**config.mk**
```make
export PLATFORM = asap7
export DESIGN_NAME = eject_scheduler
export DESIGN_NICKNAME = d
export VERILOG_FILES = /design/src/rtl/eject_scheduler.sv
export SDC_FILE = /design/constraint.sdc
export NUM_CORES = 1
export LEC_CHECK = 0
export BUFFER_PORTS_ARGS = -buffer_cell BUFx2_ASAP7_75t_R
export CORE_MARGIN = 2
export CORE_UTILIZATION = 35
export CORNER = BC
export DETAILED_ROUTE_END_ITERATION = 8
export PLACE_DENSITY = 0.53
export SYNTH_ARGS = -nofsm -noshare
export SYNTH_HDL_FRONTEND = slang
export SYNTH_SLANG_ARGS = --single-unit
```
**constraint.sdc**
```tcl
# times in ps, capacitances in fF
create_clock -name clk -period 418 [get_ports clk]
set_input_delay 62.7 -clock clk [delete_from_list [all_inputs] [get_ports clk]]
set_output_delay 62.7 -clock clk [all_outputs]
set_load 0.5 [all_outputs]
```
**src/rtl/eject_scheduler.sv**
```systemverilog
// ---------------------------------------------------------------------------------------------
// eject_scheduler
//
// Per-cycle ejection arbiter for the router's local port. Among the input channels whose flit
// is destined to this node, at most one is granted each cycle using a round-robin pointer.
// The grant is purely combinational from eject_req and the registered pointer/credit state,
// so the winner's flit is captured by the PE on the same clock edge. Channels that request
// but are not granted are reported on defl_vector so the permutation stage deflects them.
//
// PE-side buffer space is tracked with a credit counter. A grant consumes one credit and a
// credit_ret pulse returns one. A return while the counter is already full is a protocol
// error and sets the sticky credit_err flag.
//
// Optional build macro:
//   EJECT_STATS_EN  adds saturating 16-bit eject_count / defl_count statistics outputs.
//                   Grant and credit behaviour is identical with or without it.
//
// Ports:
//   clk          in   rising-edge system clock
//   reset        in   asynchronous, active-high reset
//   eject_req    in   [NUM_CHANNEL]  bit i set = channel i holds a flit for the local node
//   credit_ret   in   PE freed one buffer slot this cycle
//   localVector  out  [NUM_CHANNEL]  one-hot (or zero) select for the ejector mux
//   eject_valid  out  a flit is ejected at this clock edge (|localVector)
//   defl_vector  out  [NUM_CHANNEL]  requesting channels that lost arbitration
//   credit_cnt   out  [CREDIT_WIDTH] credits currently available
//   credit_err   out  sticky; credit returned while counter already full
//   eject_count  out  [16] (EJECT_STATS_EN only) granted flits, saturating
//   defl_count   out  [16] (EJECT_STATS_EN only) total deflected flits, saturating
// ---------------------------------------------------------------------------------------------

module eject_scheduler #(
  parameter int NUM_CHANNEL  = 5,
  parameter int NUM_CREDIT   = 4,
  parameter int CREDIT_WIDTH = 3,
  parameter int PTR_WIDTH    = 3
) (
  input  logic                    clk,
  input  logic                    reset,
  input  logic [NUM_CHANNEL-1:0]  eject_req,
  input  logic                    credit_ret,
  output logic [NUM_CHANNEL-1:0]  localVector,
  output logic                    eject_valid,
  output logic [NUM_CHANNEL-1:0]  defl_vector,
  output logic [CREDIT_WIDTH-1:0] credit_cnt,
  output logic                    credit_err
`ifdef EJECT_STATS_EN
  ,
  output logic [15:0]             eject_count,
  output logic [15:0]             defl_count
`endif
);

  localparam logic [CREDIT_WIDTH-1:0] CreditFull = CREDIT_WIDTH'(NUM_CREDIT);
  localparam logic [PTR_WIDTH-1:0]    LastChan   = PTR_WIDTH'(NUM_CHANNEL - 1);
  localparam logic [PTR_WIDTH:0]      NumChanExt = (PTR_WIDTH + 1)'(NUM_CHANNEL);

  // Registered state
  logic [PTR_WIDTH-1:0]    rr_ptr_q, rr_ptr_d;
  logic [CREDIT_WIDTH-1:0] credit_q, credit_d;
  logic                    err_q, err_d;

  // Combinational grant
  logic [NUM_CHANNEL-1:0] grant;
  logic [PTR_WIDTH-1:0]   grant_idx;
  logic                   grant_found;
  logic [PTR_WIDTH:0]     scan_sum;
  logic [PTR_WIDTH-1:0]   scan_idx;

  // ---------------------------------------------------------------------------
  // Round-robin scan: visit rr_ptr, rr_ptr+1, ... modulo NUM_CHANNEL and take
  // the first requester. scan_sum is one bit wider so rr_ptr+k cannot overflow
  // before the wrap is applied. Grant is forced off while reset is asserted so
  // no flit is captured during reset, and off when no credit is available.
  // ---------------------------------------------------------------------------
  always_comb begin
    grant       = '0;
    grant_idx   = '0;
    grant_found = 1'b0;
    scan_sum    = '0;
    scan_idx    = '0;
    if (!reset && (credit_q != '0)) begin
      for (int k = 0; k < NUM_CHANNEL; k++) begin
        scan_sum = {1'b0, rr_ptr_q} + (PTR_WIDTH + 1)'(k);
        if (scan_sum >= NumChanExt) begin
          scan_sum = scan_sum - NumChanExt;
        end
        scan_idx = scan_sum[PTR_WIDTH-1:0];
        if (!grant_found && eject_req[scan_idx]) begin
          grant_found      = 1'b1;
          grant[scan_idx]  = 1'b1;
          grant_idx        = scan_idx;
        end
      end
    end
  end

  assign localVector = grant;
  assign eject_valid = grant_found;
  // Losers are deflected; with no credit every requester loses.
  assign defl_vector = reset ? '0 : (eject_req & ~grant);
  assign credit_cnt  = credit_q;
  assign credit_err  = err_q;

  // ---------------------------------------------------------------------------
  // Pointer advances past the winner; idle cycles leave it where it is.
  // ---------------------------------------------------------------------------
  always_comb begin
    rr_ptr_d = rr_ptr_q;
    if (grant_found) begin
      rr_ptr_d = (grant_idx == LastChan) ? '0 : grant_idx + 1'b1;
    end
  end

  // ---------------------------------------------------------------------------
  // Credit accounting. A grant and a return in the same cycle cancel. A return
  // with the counter full and no grant would overflow the PE buffer model, so
  // the count saturates and the error is latched until reset. A grant is only
  // possible with credit_q != 0, so the decrement cannot underflow.
  // ---------------------------------------------------------------------------
  always_comb begin
    credit_d = credit_q;
    err_d    = err_q;
    unique case ({grant_found, credit_ret})
      2'b10: credit_d = credit_q - 1'b1;
      2'b01: begin
        if (credit_q == CreditFull) begin
          err_d = 1'b1;
        end else begin
          credit_d = credit_q + 1'b1;
        end
      end
      default: credit_d = credit_q;
    endcase
  end

  always_ff @(posedge clk or posedge reset) begin
    if (reset) begin
      rr_ptr_q <= '0;
      credit_q <= CreditFull;
      err_q    <= 1'b0;
    end else begin
      rr_ptr_q <= rr_ptr_d;
      credit_q <= credit_d;
      err_q    <= err_d;
    end
  end

`ifdef EJECT_STATS_EN
  // ---------------------------------------------------------------------------
  // Saturating statistics. The deflection sum is formed one bit wider than the
  // counter so the carry out can be detected and clamped to all-ones.
  // ---------------------------------------------------------------------------
  logic [15:0] eject_count_q, eject_count_d;
  logic [15:0] defl_count_q, defl_count_d;
  logic [16:0] defl_sum;
  logic [16:0] defl_pop;

  always_comb begin
    defl_pop = '0;
    for (int i = 0; i < NUM_CHANNEL; i++) begin
      defl_pop = defl_pop + 17'(defl_vector[i]);
    end
    defl_sum = {1'b0, defl_count_q} + defl_pop;
    defl_count_d = defl_sum[16] ? 16'hFFFF : defl_sum[15:0];

    eject_count_d = eject_count_q;
    if (eject_valid && (eject_count_q != 16'hFFFF)) begin
      eject_count_d = eject_count_q + 16'd1;
    end
  end

  always_ff @(posedge clk or posedge reset) begin
    if (reset) begin
      eject_count_q <= '0;
      defl_count_q  <= '0;
    end else begin
      eject_count_q <= eject_count_d;
      defl_count_q  <= defl_count_d;
    end
  end

  assign eject_count = eject_count_q;
  assign defl_count  = defl_count_q;
`endif

endmodule

```
# After elaboration in Yosys (flattened, before gate mapping)
# Index checks and enable logic that the tools add are counted.
# totals
word_cells	120
register_bits	7
output_inout_bits	15
# op_classes
n_lt_le_gt_ge	15
add_sub_neg	12
mux	60
n_bitwise	6
n_eq_ne	5
reduce_logical	19
# op_table
op	n
two-way mux 5 bit	11
two-way mux 3 bit	18
< comparator 3 x 4 -> 1 bit (second input constant)	5
two-way mux 1 bit	20
bitwise OR 5 bit	4
greater-or-equal comparator 4 x 3 -> 1 bit (second input constant)	4
binary-select mux 1 bit (select 3 bit)	5
demux 1 bit (select 3 bit)	5
greater-or-equal comparator 3 x 1 -> 1 bit (second input constant)	5
subtractor 3 bit (second input constant)	5
logical AND 1 bit	10
adder 3 x 2 -> 4 bit (second input constant)	2
adder 3 x 1 -> 3 bit (second input constant)	2
equality test 3 bit (second input constant)	2
case mux 3 bit (2 select lines)	1
AND 5 bit	1
logical NOT 1 bit	5
NOT 5 bit	1
adder 3 x 1 -> 4 bit (second input constant)	1
adder 3 x 3 -> 4 bit (second input constant)	1
AND reduction 2 bit	2
greater-or-equal comparator 3 bit (second input constant)	1
nonzero test 3 bit	1
subtractor 3 x 1 -> 3 bit (second input constant)	1
4 further kinds	4

# Logic depth before layout (Yosys ltp)
# Gate-level depths: netlist (run 1).
# logic_depth
depth_word	26
mapped_depth	15
depth_no_buf	12

# Least setup slack after synthesis (run 1)
# Ideal clock, no wire load.
# synth_path
kind	input -> output
from	in eject_req[3]
to	out defl_vector[3]
arrival_time_ps	286.7
path_stages	10
required_time_ps	355.3
path_slack_ps	68.6
n_path_buf	1
cell_sequence	BUFx3 > OR3x1 > OA21x2 > OA211x2 > AND2x4 > OR5x1 > NOR2x1 > AOI211x1 > OR3x1 > AND3x2
# synth_via
elab_chain_cells	23
# synth_lines
item	line_no	source
from (decl)	40	input logic [NUM_CHANNEL-1:0] eject_req,
binary-select mux 1 bit (select 3 bit)	89	if (!grant_found && eject_req[scan_idx]) begin
two-way mux 1 bit (not written as such)	89	
two-way mux 1 bit	89	
two-way mux 1 bit	82	if (!reset && (credit_q != '0)) begin
logical NOT 1 bit	89	
logical AND 1 bit	89	
two-way mux 1 bit	89	
two-way mux 1 bit	82	
[... 7 more ...]	n/a	
two-way mux 1 bit	82	
logical NOT 1 bit	89	
logical AND 1 bit	89	
two-way mux 5 bit	89	
two-way mux 5 bit	82	
NOT 5 bit	101	assign defl_vector = reset ? '0 : (eject_req & ~grant);
AND 5 bit (*)	101	
two-way mux 5 bit (*)	101	
to (decl)	44	output logic [NUM_CHANNEL-1:0] defl_vector,
# Mark *: on every way between the ends. The rest lies on a longest branch, timed or not. The select of a mux whose other input is x is not followed.

# Worst setup path after layout (run 1)
# layout_path
from	reg rr_ptr_q[0]
to	out defl_vector[3]
# layout_via
elab_chain_cells	26
# layout_lines
item	line_no	source
from (decl)	59	logic [PTR_WIDTH-1:0] rr_ptr_q, rr_ptr_d;
from (signal assigned)	143	rr_ptr_q <= rr_ptr_d;
parallel branches: the longest is 21 deep, another holds adder 3 x 1 -> 4 bit	n/a	
two-way mux 5 bit (*)	89	
two-way mux 5 bit (*)	82	
NOT 5 bit (*)	101	
AND 5 bit (*)	101	
two-way mux 5 bit (*)	101	
# Every way passes the cells marked *. The select of a mux whose other input is x is not followed.

==> results of run 1 <==
==> worst register-to-register path, stage delays in order (launching register included) <==
cell and delay, ps:
DFFASRHQNx1 53, BUFx3 26, AND2x2 23, AO21x1 20, AO22x2 25, NOR3x1 21, AND4x1 27, AO21x1 36
NAND2x1 20, FAx1 20, INVx1 13, OA211x2 28, AO21x1 16, XNOR2x2 21
==> report_power, final <==
group | internal (W) | total (W) | switching, W
sequential | 0.0000417 | 0.0000570 | 0.0000154
combinational | 0.000230 | 0.000483 | 0.000253
clock | 0.0000126 | 0.0000225 | 0.00000993
==> sequential cells by signal, indices dropped and copies added (netlist names) <==
name	flops
credit_cnt	3
rr_ptr_q	3
credit_err	1
==> per-layer routing <==
metal  global-route usage, %  vias up
M5                      1.01        0
M3                      9.07      132
M7                         0        -
M1                         -      675
M2                      10.0      949
M4                      1.28       16
M6                         0        0
==> cell usage after synthesis, drive strengths merged, types with 4 or more instances <==
master	instances
OR2	4
AO21	12
OAI21	5
INV	13
OR3	10
AND3	14
AND4	4
AND2	15
NAND2	14
AO221	4
DFFASRHQN	7
BUF	12
OA21	11
OA211	9
NOR2	12
==> worst max-delay path by stage <==
| stage | start | to | slack, ps | depth (start not counted) |
|---|---|---|---|---|
| 2_1_floorplan | eject_req[3] | defl_vector[3] | 69 | 10 |
| 3_3_place_gp | eject_req[4] | defl_vector[3] | 56 | 11 |
| 3_5_place_dp | eject_req[4] | defl_vector[3] | 53 | 11 |
| 4_1_cts | rr_ptr_q[0]$_DFFE_PP0P_ | defl_vector[3] | 24 | 11 |
| 5_1_grt | rr_ptr_q[0]$_DFFE_PP0P_ | defl_vector[3] | 14 | 11 |
| 6_report | rr_ptr_q[0]$_DFFE_PP0P_ | defl_vector[3] | 20 | 11 |
==> area by class of cell <==
class | instances | area share [%]
sequential | 7 | 11.7
tap | 54 | 6.93
clock buffer | 4 | 1.28
multi-input combinational | 142 | 66.8
tie | 7 | 1.35
inverter | 13 | 2.70
timing repair buffer | 27 | 9.24
==> through the flow <==
stage	hold WS [ps]	worst slack [ps]	utilization [%]	power (W)
2_1_floorplan	35.9	68.6	-	0.000478
3_3_place_gp	37.4	56.3	41.3	0.000538
3_5_place_dp	37.4	52.9	41.3	0.000537
4_1_cts	37.8	24.1	41.8	0.000560
5_1_grt	39.0	14.3	41.8	0.000583
6_report	37.8	20.5	41.8	0.000563
==> kinds of logic after synthesis <==
family / count (synthesis) / synth area share (%)
adder cells (fa/ha/maj): 2 / 1.70
flip-flops: 7 / 13.5
AND/OR/NAND/NOR: 79 / 37.1
AO/OA/AOI/OAI: 57 / 34.9
other: 1 / 0.222
XOR/XNOR: 4 / 3.25
buffers and inverters: 25 / 9.39
==> impl_results.rst, run 1 <==
.. list-table::
   :header-rows: 1

   * - Metric
     - Value
   * - Minimum clock period after layout
     - 398 ps
   * - Number of buffers inserted for hold repair after clock tree synthesis
     - 0
   * - Leak pwr
     - 13.3 nW
   * - Average wire length per cell after detail routing
     - 1.96 um
   * - Starting density of the core
     - 36.3%
   * - Length of the first detailed-routing pass in iterations
     - 3
   * - Post-synthesis sequential area ratio
     - 13.5%
   * - Worst path arrival time
     - approximately 330 ps
   * - Cell area after placement
     - 22.4 um^2
   * - Most common library cell in the layout ignoring fill and taps
     - BUFx2
   * - Dominant cell type by area after synthesis
     - DFFASRHQNx1
   * - Launch point of the worst reg-to-reg path
     - rr_ptr_q[0]$_DFFE_PP0P_
   * - Required time of the critical path
     - 355 ps
   * - Residual DRC
     - 0
   * - Type of the setup path with the least slack
     - register to output pin
   * - Final cycle utilization of the critical path
     - 95.1%
   * - Pin count of the biggest net entering global routing
     - 20
   * - Setup fix buffers added after clock tree synthesis
     - 0
   * - Final Setup Violations
     - 0
   * - Post-Synthesis Cells
     - 175
   * - Total buffers and inverters traversed by the critical path
     - 2
   * - Fraction of final layout cells sized beyond drive strength 1
     - a little over 40%
   * - GRT overflow
     - 0
   * - Cts bufs inserted
     - 3
   * - Number of instances in the placed design
     - between 200 and 300
   * - Die Footprint
     - 132 um^2
   * - Clock-pin slew of the registers on the worst-case setup and hold paths
     - ~12 ps
   * - Critical-path top delay cell
     - DFFASRHQNx1
   * - Post-Layout Inst Area
     - around 23 um^2
   * - CTS tree
     - done
   * - Wirelength, routed
     - about 500 um
   * - Iter 0 DRT Violations
     - 28
   * - Htree depth
     - 1
   * - Post-synthesis register bit count
     - 7
   * - CP delay by family, top
     - simple AND/OR/NAND/NOR gates
   * - Transition at the pin with the smallest max-transition slack
     - ~79 ps
   * - Half-perimeter wire length after placement
     - roughly 390 um
   * - Launch point of the worst hold path
     - credit_err$_DFFE_PP0P_
   * - Buffers from clock root to sink, at most
     - 2
   * - Cells traversed along the worst timing path
     - BUFx3 -> AND2x2 -> AO21x1 -> AO22x2 -> OR3x1 -> OR5x1 -> NOR2x1 -> AOI211x1 -> OR3x1 -> AND3x2 -> BUFx2
   * - Topmost layer with routed signal wires
     - M5
   * - Port Buf Inserts
     - 22
   * - Core Box Area
     - roughly 54 um^2
   * - Main flop type after synthesis
     - DFFASRHQNx1
   * - Fraction of registers with async set/reset
     - 100%
   * - M3 Wirelength
     - 253 um
   * - Worst slew margin
     - 75.4%
   * - Capture endpoint of the worst hold path
     - credit_err$_DFFE_PP0P_
   * - Number of hold violations in the final report
     - 0
   * - Routed length on M2
     - 183 um
   * - Most frequent cell on the critical path
     - OR3x1
   * - Setup Total Neg Slack
     - 0 ps
   * - Slowest cell delay on critical path
     - 53 ps
   * - Global-route wire length before repair
     - 783 um
   * - Setup Skew
     - 1.31 ps
   * - Peak Freq
     - 2.52 GHz
   * - Top cell type's share of synthesized area
     - 13.5%
   * - Setup repair after global routing missed its margin
     - no
   * - Flop2flop setup slack
     - 54 ps
   * - Slew Viols, Final
     - 0
   * - Endpoint of the most critical register-to-register path
     - credit_cnt[2]$_DFFE_PP1P_
   * - Leading cell types in the layout, fill and taps excluded
     - BUFx2, AND2x2, NAND2x1, AND3x1
   * - Top-level port count
     - 23
   * - Power density over the cells
     - 24,800 nW/um^2
   * - Post-synthesis average cell area
     - 0.113 um^2
   * - Worst min-delay path category
     - register to register
   * - Chip width
     - 11.5 um
   * - Placement row count
     - 27
   * - Layout Area Growth over Synthesis
     - 15.1%
   * - Antenna diode count
     - 0
   * - Type of element capturing the critical path
     - output pin
   * - Clock net sink count
     - 7
   * - Worst reg-to-reg path cell count
     - 13
   * - Via count of the routed design
     - 1,772
   * - Via count of the first global-routing pass
     - 1,593
   * - Result of the run
     - finished clean
   * - VDD IR-drop max
     - 0.00325 V
   * - Sort of element at the start of the critical path
     - register
   * - Synthesized cell area
     - 19.7 um^2
   * - Post_cts resized
     - 0
   * - Synth warnings
     - 1
   * - Insertion delay to the later sink of the worst-skew pair
     - 28 ps
   * - Clock Root Buffer
     - BUFx2
   * - Count of fill cells added during filler insertion
     - 276
   * - Worst-path maximum fanout
     - 9
   * - Sum of M4 wire segment lengths after detailed routing
     - 50 um
   * - Final weighted congestion in routability-driven placement
     - approximately 0.59
   * - Depth of the worst hold-timing path
     - 1
   * - Non-filler cells in the finished layout
     - between 200 and 300
   * - Storage element area
     - between 2 and 3 um^2
   * - Overall global routing resource usage
     - roughly 4.4%
   * - Maximum Capacitance Violations
     - 0
   * - Netlist cell types
     - 39
   * - Average via count per standard cell
     - ~7
   * - Cell types with the largest area share after synthesis
     - DFFASRHQNx1, AND2x2, NAND2x1, AND3x1, OA21x2
   * - Die Height
     - 11.5 um
   * - Nets
     - 210
   * - Post-route ant nets
     - 0
   * - Area of the multi-input gates
     - 15.2 um^2
Power figures use the tool's default switching activity.
==> inputs of run 2 (changes only) <==
--- a/config.mk
+++ b/config.mk
@@ -7,10 +7,10 @@
 export LEC_CHECK = 0
 export BUFFER_PORTS_ARGS = -buffer_cell BUFx2_ASAP7_75t_R
 export CORE_MARGIN = 2
-export CORE_UTILIZATION = 35
+export CORE_UTILIZATION = 50
 export CORNER = BC
 export DETAILED_ROUTE_END_ITERATION = 8
-export PLACE_DENSITY = 0.53
+export PLACE_DENSITY = 0.71
 export SYNTH_ARGS = -nofsm -noshare
 export SYNTH_HDL_FRONTEND = slang
 export SYNTH_SLANG_ARGS = --single-unit
==> constraint.sdc (replaced) <==
# times in ps, capacitances in fF
create_clock -name clk -period 440 [get_ports clk]
set_input_delay 66 -clock clk [delete_from_list [all_inputs] [get_ports clk]]
set_output_delay 66 -clock clk [all_outputs]
set_load 0.5 [all_outputs]
==> impl_results.rst, run 2 (synthesis gave the netlist of run 1 again) <==
.. list-table::
   :header-rows: 1

   * - Metric
     - Value
   * - Total buffers and inverters traversed by the critical path
     - 2
   * - Worst min-delay path category
     - register to register
   * - Number of stages on the worst setup path
     - 11
   * - Layout Area Growth over Synthesis
     - 13.3%
   * - Cts bufs inserted
     - 3
   * - Setup repair after global routing missed its margin
     - no
   * - Cells traversed along the worst timing path
     - BUFx3 -> AND2x2 -> AO21x1 -> AO22x2 -> OR3x1 -> OR5x1 -> NOR2x1 -> AOI211x1 -> OR3x1 -> AND3x2 -> BUFx2
   * - Final Setup Violations
     - 0
   * - Final weighted congestion in routability-driven placement
     - between 0.5 and 0.6
   * - Setup Total Neg Slack
     - 0 ps
   * - Cell area after placement
     - 21.9 um^2
   * - Slew Viols, Final
     - 0
   * - GRT overflow
     - 0
   * - Die Height
     - around 10 um
   * - Slowest cell delay on critical path
     - 46 ps
   * - Required time of the critical path
     - 374 ps
   * - Setup Skew
     - about 2.3 ps
   * - Number of hold violations in the final report
     - 0
   * - Result of the run
     - finished clean
   * - Via count of the routed design
     - 1,784
   * - Most common library cell in the layout ignoring fill and taps
     - BUFx2
   * - Power density over the cells
     - 24,000 nW/um^2
   * - Setup fix buffers added after clock tree synthesis
     - 0
   * - Most frequent cell on the critical path
     - OR3x1
   * - Insertion delay to the later sink of the worst-skew pair
     - 29 ps
   * - Hold slack
     - ~37 ps
   * - Length of the first detailed-routing pass in iterations
     - 3
   * - Transition at the pin with the smallest max-transition slack
     - 79.7 ps
   * - Type of element capturing the critical path
     - output pin
   * - Type of the setup path with the least slack
     - register to output pin
   * - Endpoint of the most critical register-to-register path
     - credit_cnt[2]$_DFFE_PP1P_
   * - Antenna diode count
     - 0
   * - Chip width
     - 10.3 um
   * - Final cycle utilization of the critical path
     - 98.2%
   * - Power share of the combinational group
     - between 80% and 90%
   * - Post-Layout Inst Area
     - 22.4 um^2
   * - Half-perimeter wire length after placement
     - 370 um
   * - Worst reg-to-reg path cell count
     - 13
   * - Leading cell types in the layout, fill and taps excluded
     - BUFx2, AND2x2, NAND2x1, AND3x1
   * - Flop2flop setup slack
     - 68 ps
   * - Clock net sink count
     - 7
   * - Critical Path Start
     - rr_ptr_q[0]$_DFFE_PP0P_
   * - CP delay by family, top
     - simple AND/OR/NAND/NOR gates
   * - Number of buffers inserted for hold repair after clock tree synthesis
     - 0
   * - P_sw
     - between 0.0002 and 0.0003 W
   * - Maximum Capacitance Violations
     - 0
   * - VDD IR-drop max
     - 0.00661 V
   * - Buffers from clock root to sink, at most
     - 2
   * - Part of the power in registers
     - about a tenth
   * - Sort of element at the start of the critical path
     - register
   * - Fraction of final layout cells sized beyond drive strength 1
     - between 30% and 40%
   * - Die Footprint
     - roughly 110 um^2
   * - Clock Root Buffer
     - BUFx2
   * - Worst path arrival time
     - 366 ps
   * - Top-level port count
     - 23
   * - Average wire length per cell after detail routing
     - between 1.5 and 2 um
   * - Clock-pin slew of the registers on the worst-case setup and hold paths
     - 14 ps
   * - Placement row count
     - 22
   * - Port Buf Inserts
     - 22
   * - Post_cts resized
     - 0
   * - Switching power as a share of total power
     - roughly half
   * - Critical-path top delay cell
     - DFFASRHQNx1
   * - Depth of the worst hold-timing path
     - 1
   * - Wirelength, routed
     - 468 um
   * - Htree depth
     - 1
   * - Launch point of the worst reg-to-reg path
     - rr_ptr_q[0]$_DFFE_PP0P_
   * - Overall global routing resource usage
     - 5.09%
   * - Leak pwr
     - 13.3 nW
   * - Pin count of the biggest net entering global routing
     - 25
   * - Power share of the clock group
     - 6.6%
   * - CTS tree
     - done
   * - Capture endpoint of the worst hold path
     - credit_err$_DFFE_PP0P_
   * - Iter 0 DRT Violations
     - 68
   * - Worst slew margin
     - 75.1%
   * - Worst-path maximum fanout
     - 24
   * - Starting density of the core
     - 53.5%
   * - Via count of the first global-routing pass
     - about 1,600
   * - Residual DRC
     - 0
   * - Average via count per standard cell
     - 7.37
   * - Peak Freq
     - 2.31 GHz
   * - Minimum clock period after layout
     - 432 ps
   * - P_int
     - roughly 0.00027 W
   * - Launch point of the worst hold path
     - credit_err$_DFFE_PP0P_
   * - Core Box Area
     - roughly 37 um^2
   * - Global-route wire length before repair
     - 739 um
   * - Post-route ant nets
     - 0
   * - Nets
     - 208
==> run 2: cell count changes in the layout (fill, tap and decap cells not counted) <==
cell and change:
BUFx12 +1, BUFx2 -1, BUFx3 -1, BUFx6f -1
==> run 2: worst max-delay path by stage <==
| stage | end | slack [ps] |
|---|---|---|
| floorplan | defl_vector[3] | 84 |
| global placement | defl_vector[3] | 51 |
| detailed placement | defl_vector[3] | 47 |
| CTS | defl_vector[3] | 14 |
| global route | defl_vector[3] | 2 |
| finish | defl_vector[3] | 8 |
==> run 2: per-layer routing <==
layer	vias up	GRT usage, %	wire (um)
M7	-	0	0
M6	0	0	0
M5	0	1.37	13
M4	20	1.34	43
M3	129	10.4	243
M2	964	11.4	168
M1	671	-	-
==> run 2: power by group through the flow <==
| stage | logic (W) | clock network (W) | registers, W |
|---|---|---|---|
| floorplan | 0.000403 | 0 | 0.0000506 |
| global placement | 0.000440 | 0 | 0.0000543 |
| detailed placement | 0.000442 | 0 | 0.0000549 |
| CTS | 0.000444 | 0.0000351 | 0.0000543 |
| global route | 0.000462 | 0.0000361 | 0.0000552 |
| finish | 0.000447 | 0.0000351 | 0.0000540 |
==> run 2: area by class of cell <==
type | instances | area [um^2]
multi-input cells | 142 | 15.2
tie cells | 7 | 0.306
well taps | 44 | 1.28
clock buffers | 4 | 0.452
fillers | 220 | 14.5
repair buffers | 25 | 1.87
inverters | 13 | 0.612
flip-flops and latches | 7 | 2.65
==> run 2: through the flow <==
stage	utilization [%]	setup slack [ps]	instances	total power (W)
floorplan	-	84.0	181	0.000454
global placement	59.4	50.5	238	0.000494
detailed placement	59.4	47.5	238	0.000496
CTS	60.6	13.6	242	0.000533
global route	60.6	2.46	242	0.000554
finish	60.6	8.00	242	0.000536
==> inputs of run 3 (changes only) <==
--- a/config.mk
+++ b/config.mk
@@ -6,11 +6,13 @@
 export NUM_CORES = 1
 export LEC_CHECK = 0
 export BUFFER_PORTS_ARGS = -buffer_cell BUFx2_ASAP7_75t_R
+export CELL_PAD_IN_SITES_DETAIL_PLACEMENT = 0
+export CELL_PAD_IN_SITES_GLOBAL_PLACEMENT = 1
 export CORE_MARGIN = 2
-export CORE_UTILIZATION = 50
+export CORE_UTILIZATION = 40
 export CORNER = BC
 export DETAILED_ROUTE_END_ITERATION = 8
-export PLACE_DENSITY = 0.71
+export PLACE_DENSITY = 0.76
 export SYNTH_ARGS = -nofsm -noshare
 export SYNTH_HDL_FRONTEND = slang
 export SYNTH_SLANG_ARGS = --single-unit
==> constraint.sdc (replaced) <==
# times in ps, capacitances in fF
create_clock -name clk -period 390 [get_ports clk]
set_input_delay 58.5 -clock clk [delete_from_list [all_inputs] [get_ports clk]]
set_output_delay 58.5 -clock clk [all_outputs]
set_load 0.5 [all_outputs]
==> impl_results.rst, run 3 (synthesis gave the netlist of run 1 again) <==
.. list-table::
   :header-rows: 1

   * - Metric
     - Value
   * - Cts bufs inserted
     - 3
   * - Worst path arrival time
     - 322 ps
   * - Minimum clock period after layout
     - 380 ps
   * - Layout Area Growth over Synthesis
     - 17.9%
   * - VDD IR-drop max
     - 0.00385 V
   * - Clock-pin slew of the registers on the worst-case setup and hold paths
     - 12 ps
   * - Launch point of the worst hold path
     - credit_err$_DFFE_PP0P_
   * - Worst slew margin
     - 75.3%
   * - GRT overflow
     - 0
   * - Core Box Area
     - 47.0 um^2
   * - Post-route ant nets
     - 0
   * - Port Buf Inserts
     - 22
   * - Pin count of the biggest net entering global routing
     - 19
   * - Setup Skew
     - roughly 1.5 ps
   * - Overall global routing resource usage
     - 4.74%
   * - Die Height
     - 11.0 um
   * - Worst min-delay path category
     - register to register
   * - Maximum Capacitance Violations
     - 0
   * - Number of instances in the placed design
     - approximately 250
   * - Type of element capturing the critical path
     - output pin
   * - Chip width
     - 11.0 um
   * - Setup repair after global routing missed its margin
     - no
   * - Global routing M2 resource utilization
     - 10.3%
   * - Residual DRC
     - 0
   * - CTS tree
     - done
   * - Global-route wire length before repair
     - slightly below 800 um
   * - Endpoint of the most critical register-to-register path
     - credit_cnt[2]$_DFFE_PP1P_
   * - Antenna diode count
     - 0
   * - Slew Viols, Final
     - 0
   * - Die Footprint
     - roughly 120 um^2
   * - Clock Root Buffer
     - BUFx2
   * - Insertion delay to the later sink of the worst-skew pair
     - ~28 ps
   * - Number of hold violations in the final report
     - 0
   * - Buffers from clock root to sink, at most
     - 2
   * - Count of fill cells added during filler insertion
     - 244
   * - Worst-path maximum fanout
     - 15
   * - Cell area after placement
     - ~23 um^2
   * - Length of the first detailed-routing pass in iterations
     - 2
   * - Required time of the critical path
     - roughly 330 ps
   * - Depth of the worst hold-timing path
     - 1
   * - Storage element area
     - approximately 2.7 um^2
   * - Capture endpoint of the worst hold path
     - credit_err$_DFFE_PP0P_
   * - Final Setup Violations
     - 0
   * - Fraction of final layout cells sized beyond drive strength 1
     - 42.7%
   * - Result of the run
     - finished clean
   * - Top-level port count
     - 23
   * - Flop2flop setup slack
     - 48 ps
   * - Leading cell types in the layout, fill and taps excluded
     - BUFx2, AND2x2, NAND2x1, AND3x1
   * - Power density over the cells
     - ~27,000 nW/um^2
   * - Nets
     - 216
   * - Clock net sink count
     - 7
   * - Hold slack
     - 37.8 ps
   * - Leak pwr
     - around 14 nW
   * - Type of the setup path with the least slack
     - register to output pin
   * - Most common library cell in the layout ignoring fill and taps
     - BUFx2
   * - Worst reg-to-reg path cell count
     - 13
   * - Sort of element at the start of the critical path
     - register
   * - Placement row count
     - 25
   * - Global-route M3 utilization
     - around a tenth
   * - Global routing M4 resource utilization
     - 1.83%
   * - Via count of the routed design
     - 1,828
   * - Setup Total Neg Slack
     - 0 ps
   * - Most crowded layer after global routing
     - M2
   * - Via count of the first global-routing pass
     - 1,617
   * - Non-filler cells in the finished layout
     - 256
   * - Htree depth
     - 1
   * - Half-perimeter wire length after placement
     - 396 um
   * - Starting density of the core
     - a little over two fifths
   * - Average via count per standard cell
     - around 7.1
   * - Launch point of the worst reg-to-reg path
     - rr_ptr_q[0]$_DFFE_PP0P_
   * - Final weighted congestion in routability-driven placement
     - 0.551
   * - Average wire length per cell after detail routing
     - ~2.0 um
   * - Final cycle utilization of the critical path
     - 97.5%
   * - Wirelength, routed
     - 501 um
   * - Finished Core Util
     - 49.5%
   * - Iter 0 DRT Violations
     - 23
   * - Area of the multi-input gates
     - roughly 15 um^2
   * - Peak Freq
     - ~2.6 GHz
   * - Post-Layout Inst Area
     - about 23 um^2
   * - Transition at the pin with the smallest max-transition slack
     - 79.2 ps
run 3: critical path, cell delays in order, from the launching register on:
cell and delay [ps]:
DFFASRHQNx1 50, BUFx6f 24, AND2x2 21, AO21x1 20, AO22x2 25, OR3x1 24
OR5x1 41, NOR2x1 11, AOI211x1 19, BUFx3 22, OA211x2 22, BUFx2 15
run 3: routing by layer:
metal  wire (um)  share of wire [%]
M7             0                  0
M6             0                  0
M5            11                2.2
M4            61                 12
M3           248                 50
M2           180                 36
run 3: how the worst max path moves through the flow:
stage                                  from              to  slack [ps]
floorplan                      eject_req[3]  defl_vector[3]          49
global placement    rr_ptr_q[1]$_DFFE_PP0P_  defl_vector[3]          32
detailed placement  rr_ptr_q[1]$_DFFE_PP0P_  defl_vector[3]          30
CTS                 rr_ptr_q[0]$_DFFE_PP0P_  defl_vector[3]           3
global route        rr_ptr_q[0]$_DFFE_PP0P_  defl_vector[2]           1
finish              rr_ptr_q[0]$_DFFE_PP0P_  defl_vector[2]          10
run 3: final cells by class:
type	instances	area share, %
inverters	13	2.70
well taps	50	6.27
multi-input cells	142	65.3
flip-flops and latches	7	11.4
repair buffers	33	11.8
clock buffers	4	1.25
tie cells	7	1.32
run 3: per-stage QoR:
stage	power (W)	setup slack (ps)
after global placement	0.000579	31.8
after global routing	0.000648	1.19
after CTS	0.000616	2.89
final	0.000625	9.73
after detailed placement	0.000582	30.1
after floorplan	0.000512	49.0
run 3: report_power, final:
group | switching, W | internal [W] | total, W
Combinational | 0.000282 | 0.000263 | 0.000545
Clock | 0.0000104 | 0.0000135 | 0.0000239
Sequential | 0.0000118 | 0.0000446 | 0.0000564
Total | 0.000305 | 0.000321 | 0.000625
run 3: what timing repair did:
action	4_1_cts	5_1_grt
setup endpoints to repair	1	3
gates resized for setup	0	5
hold buffers	0	0
setup buffers	2	1
pin swaps	0	1
cloned	0	0
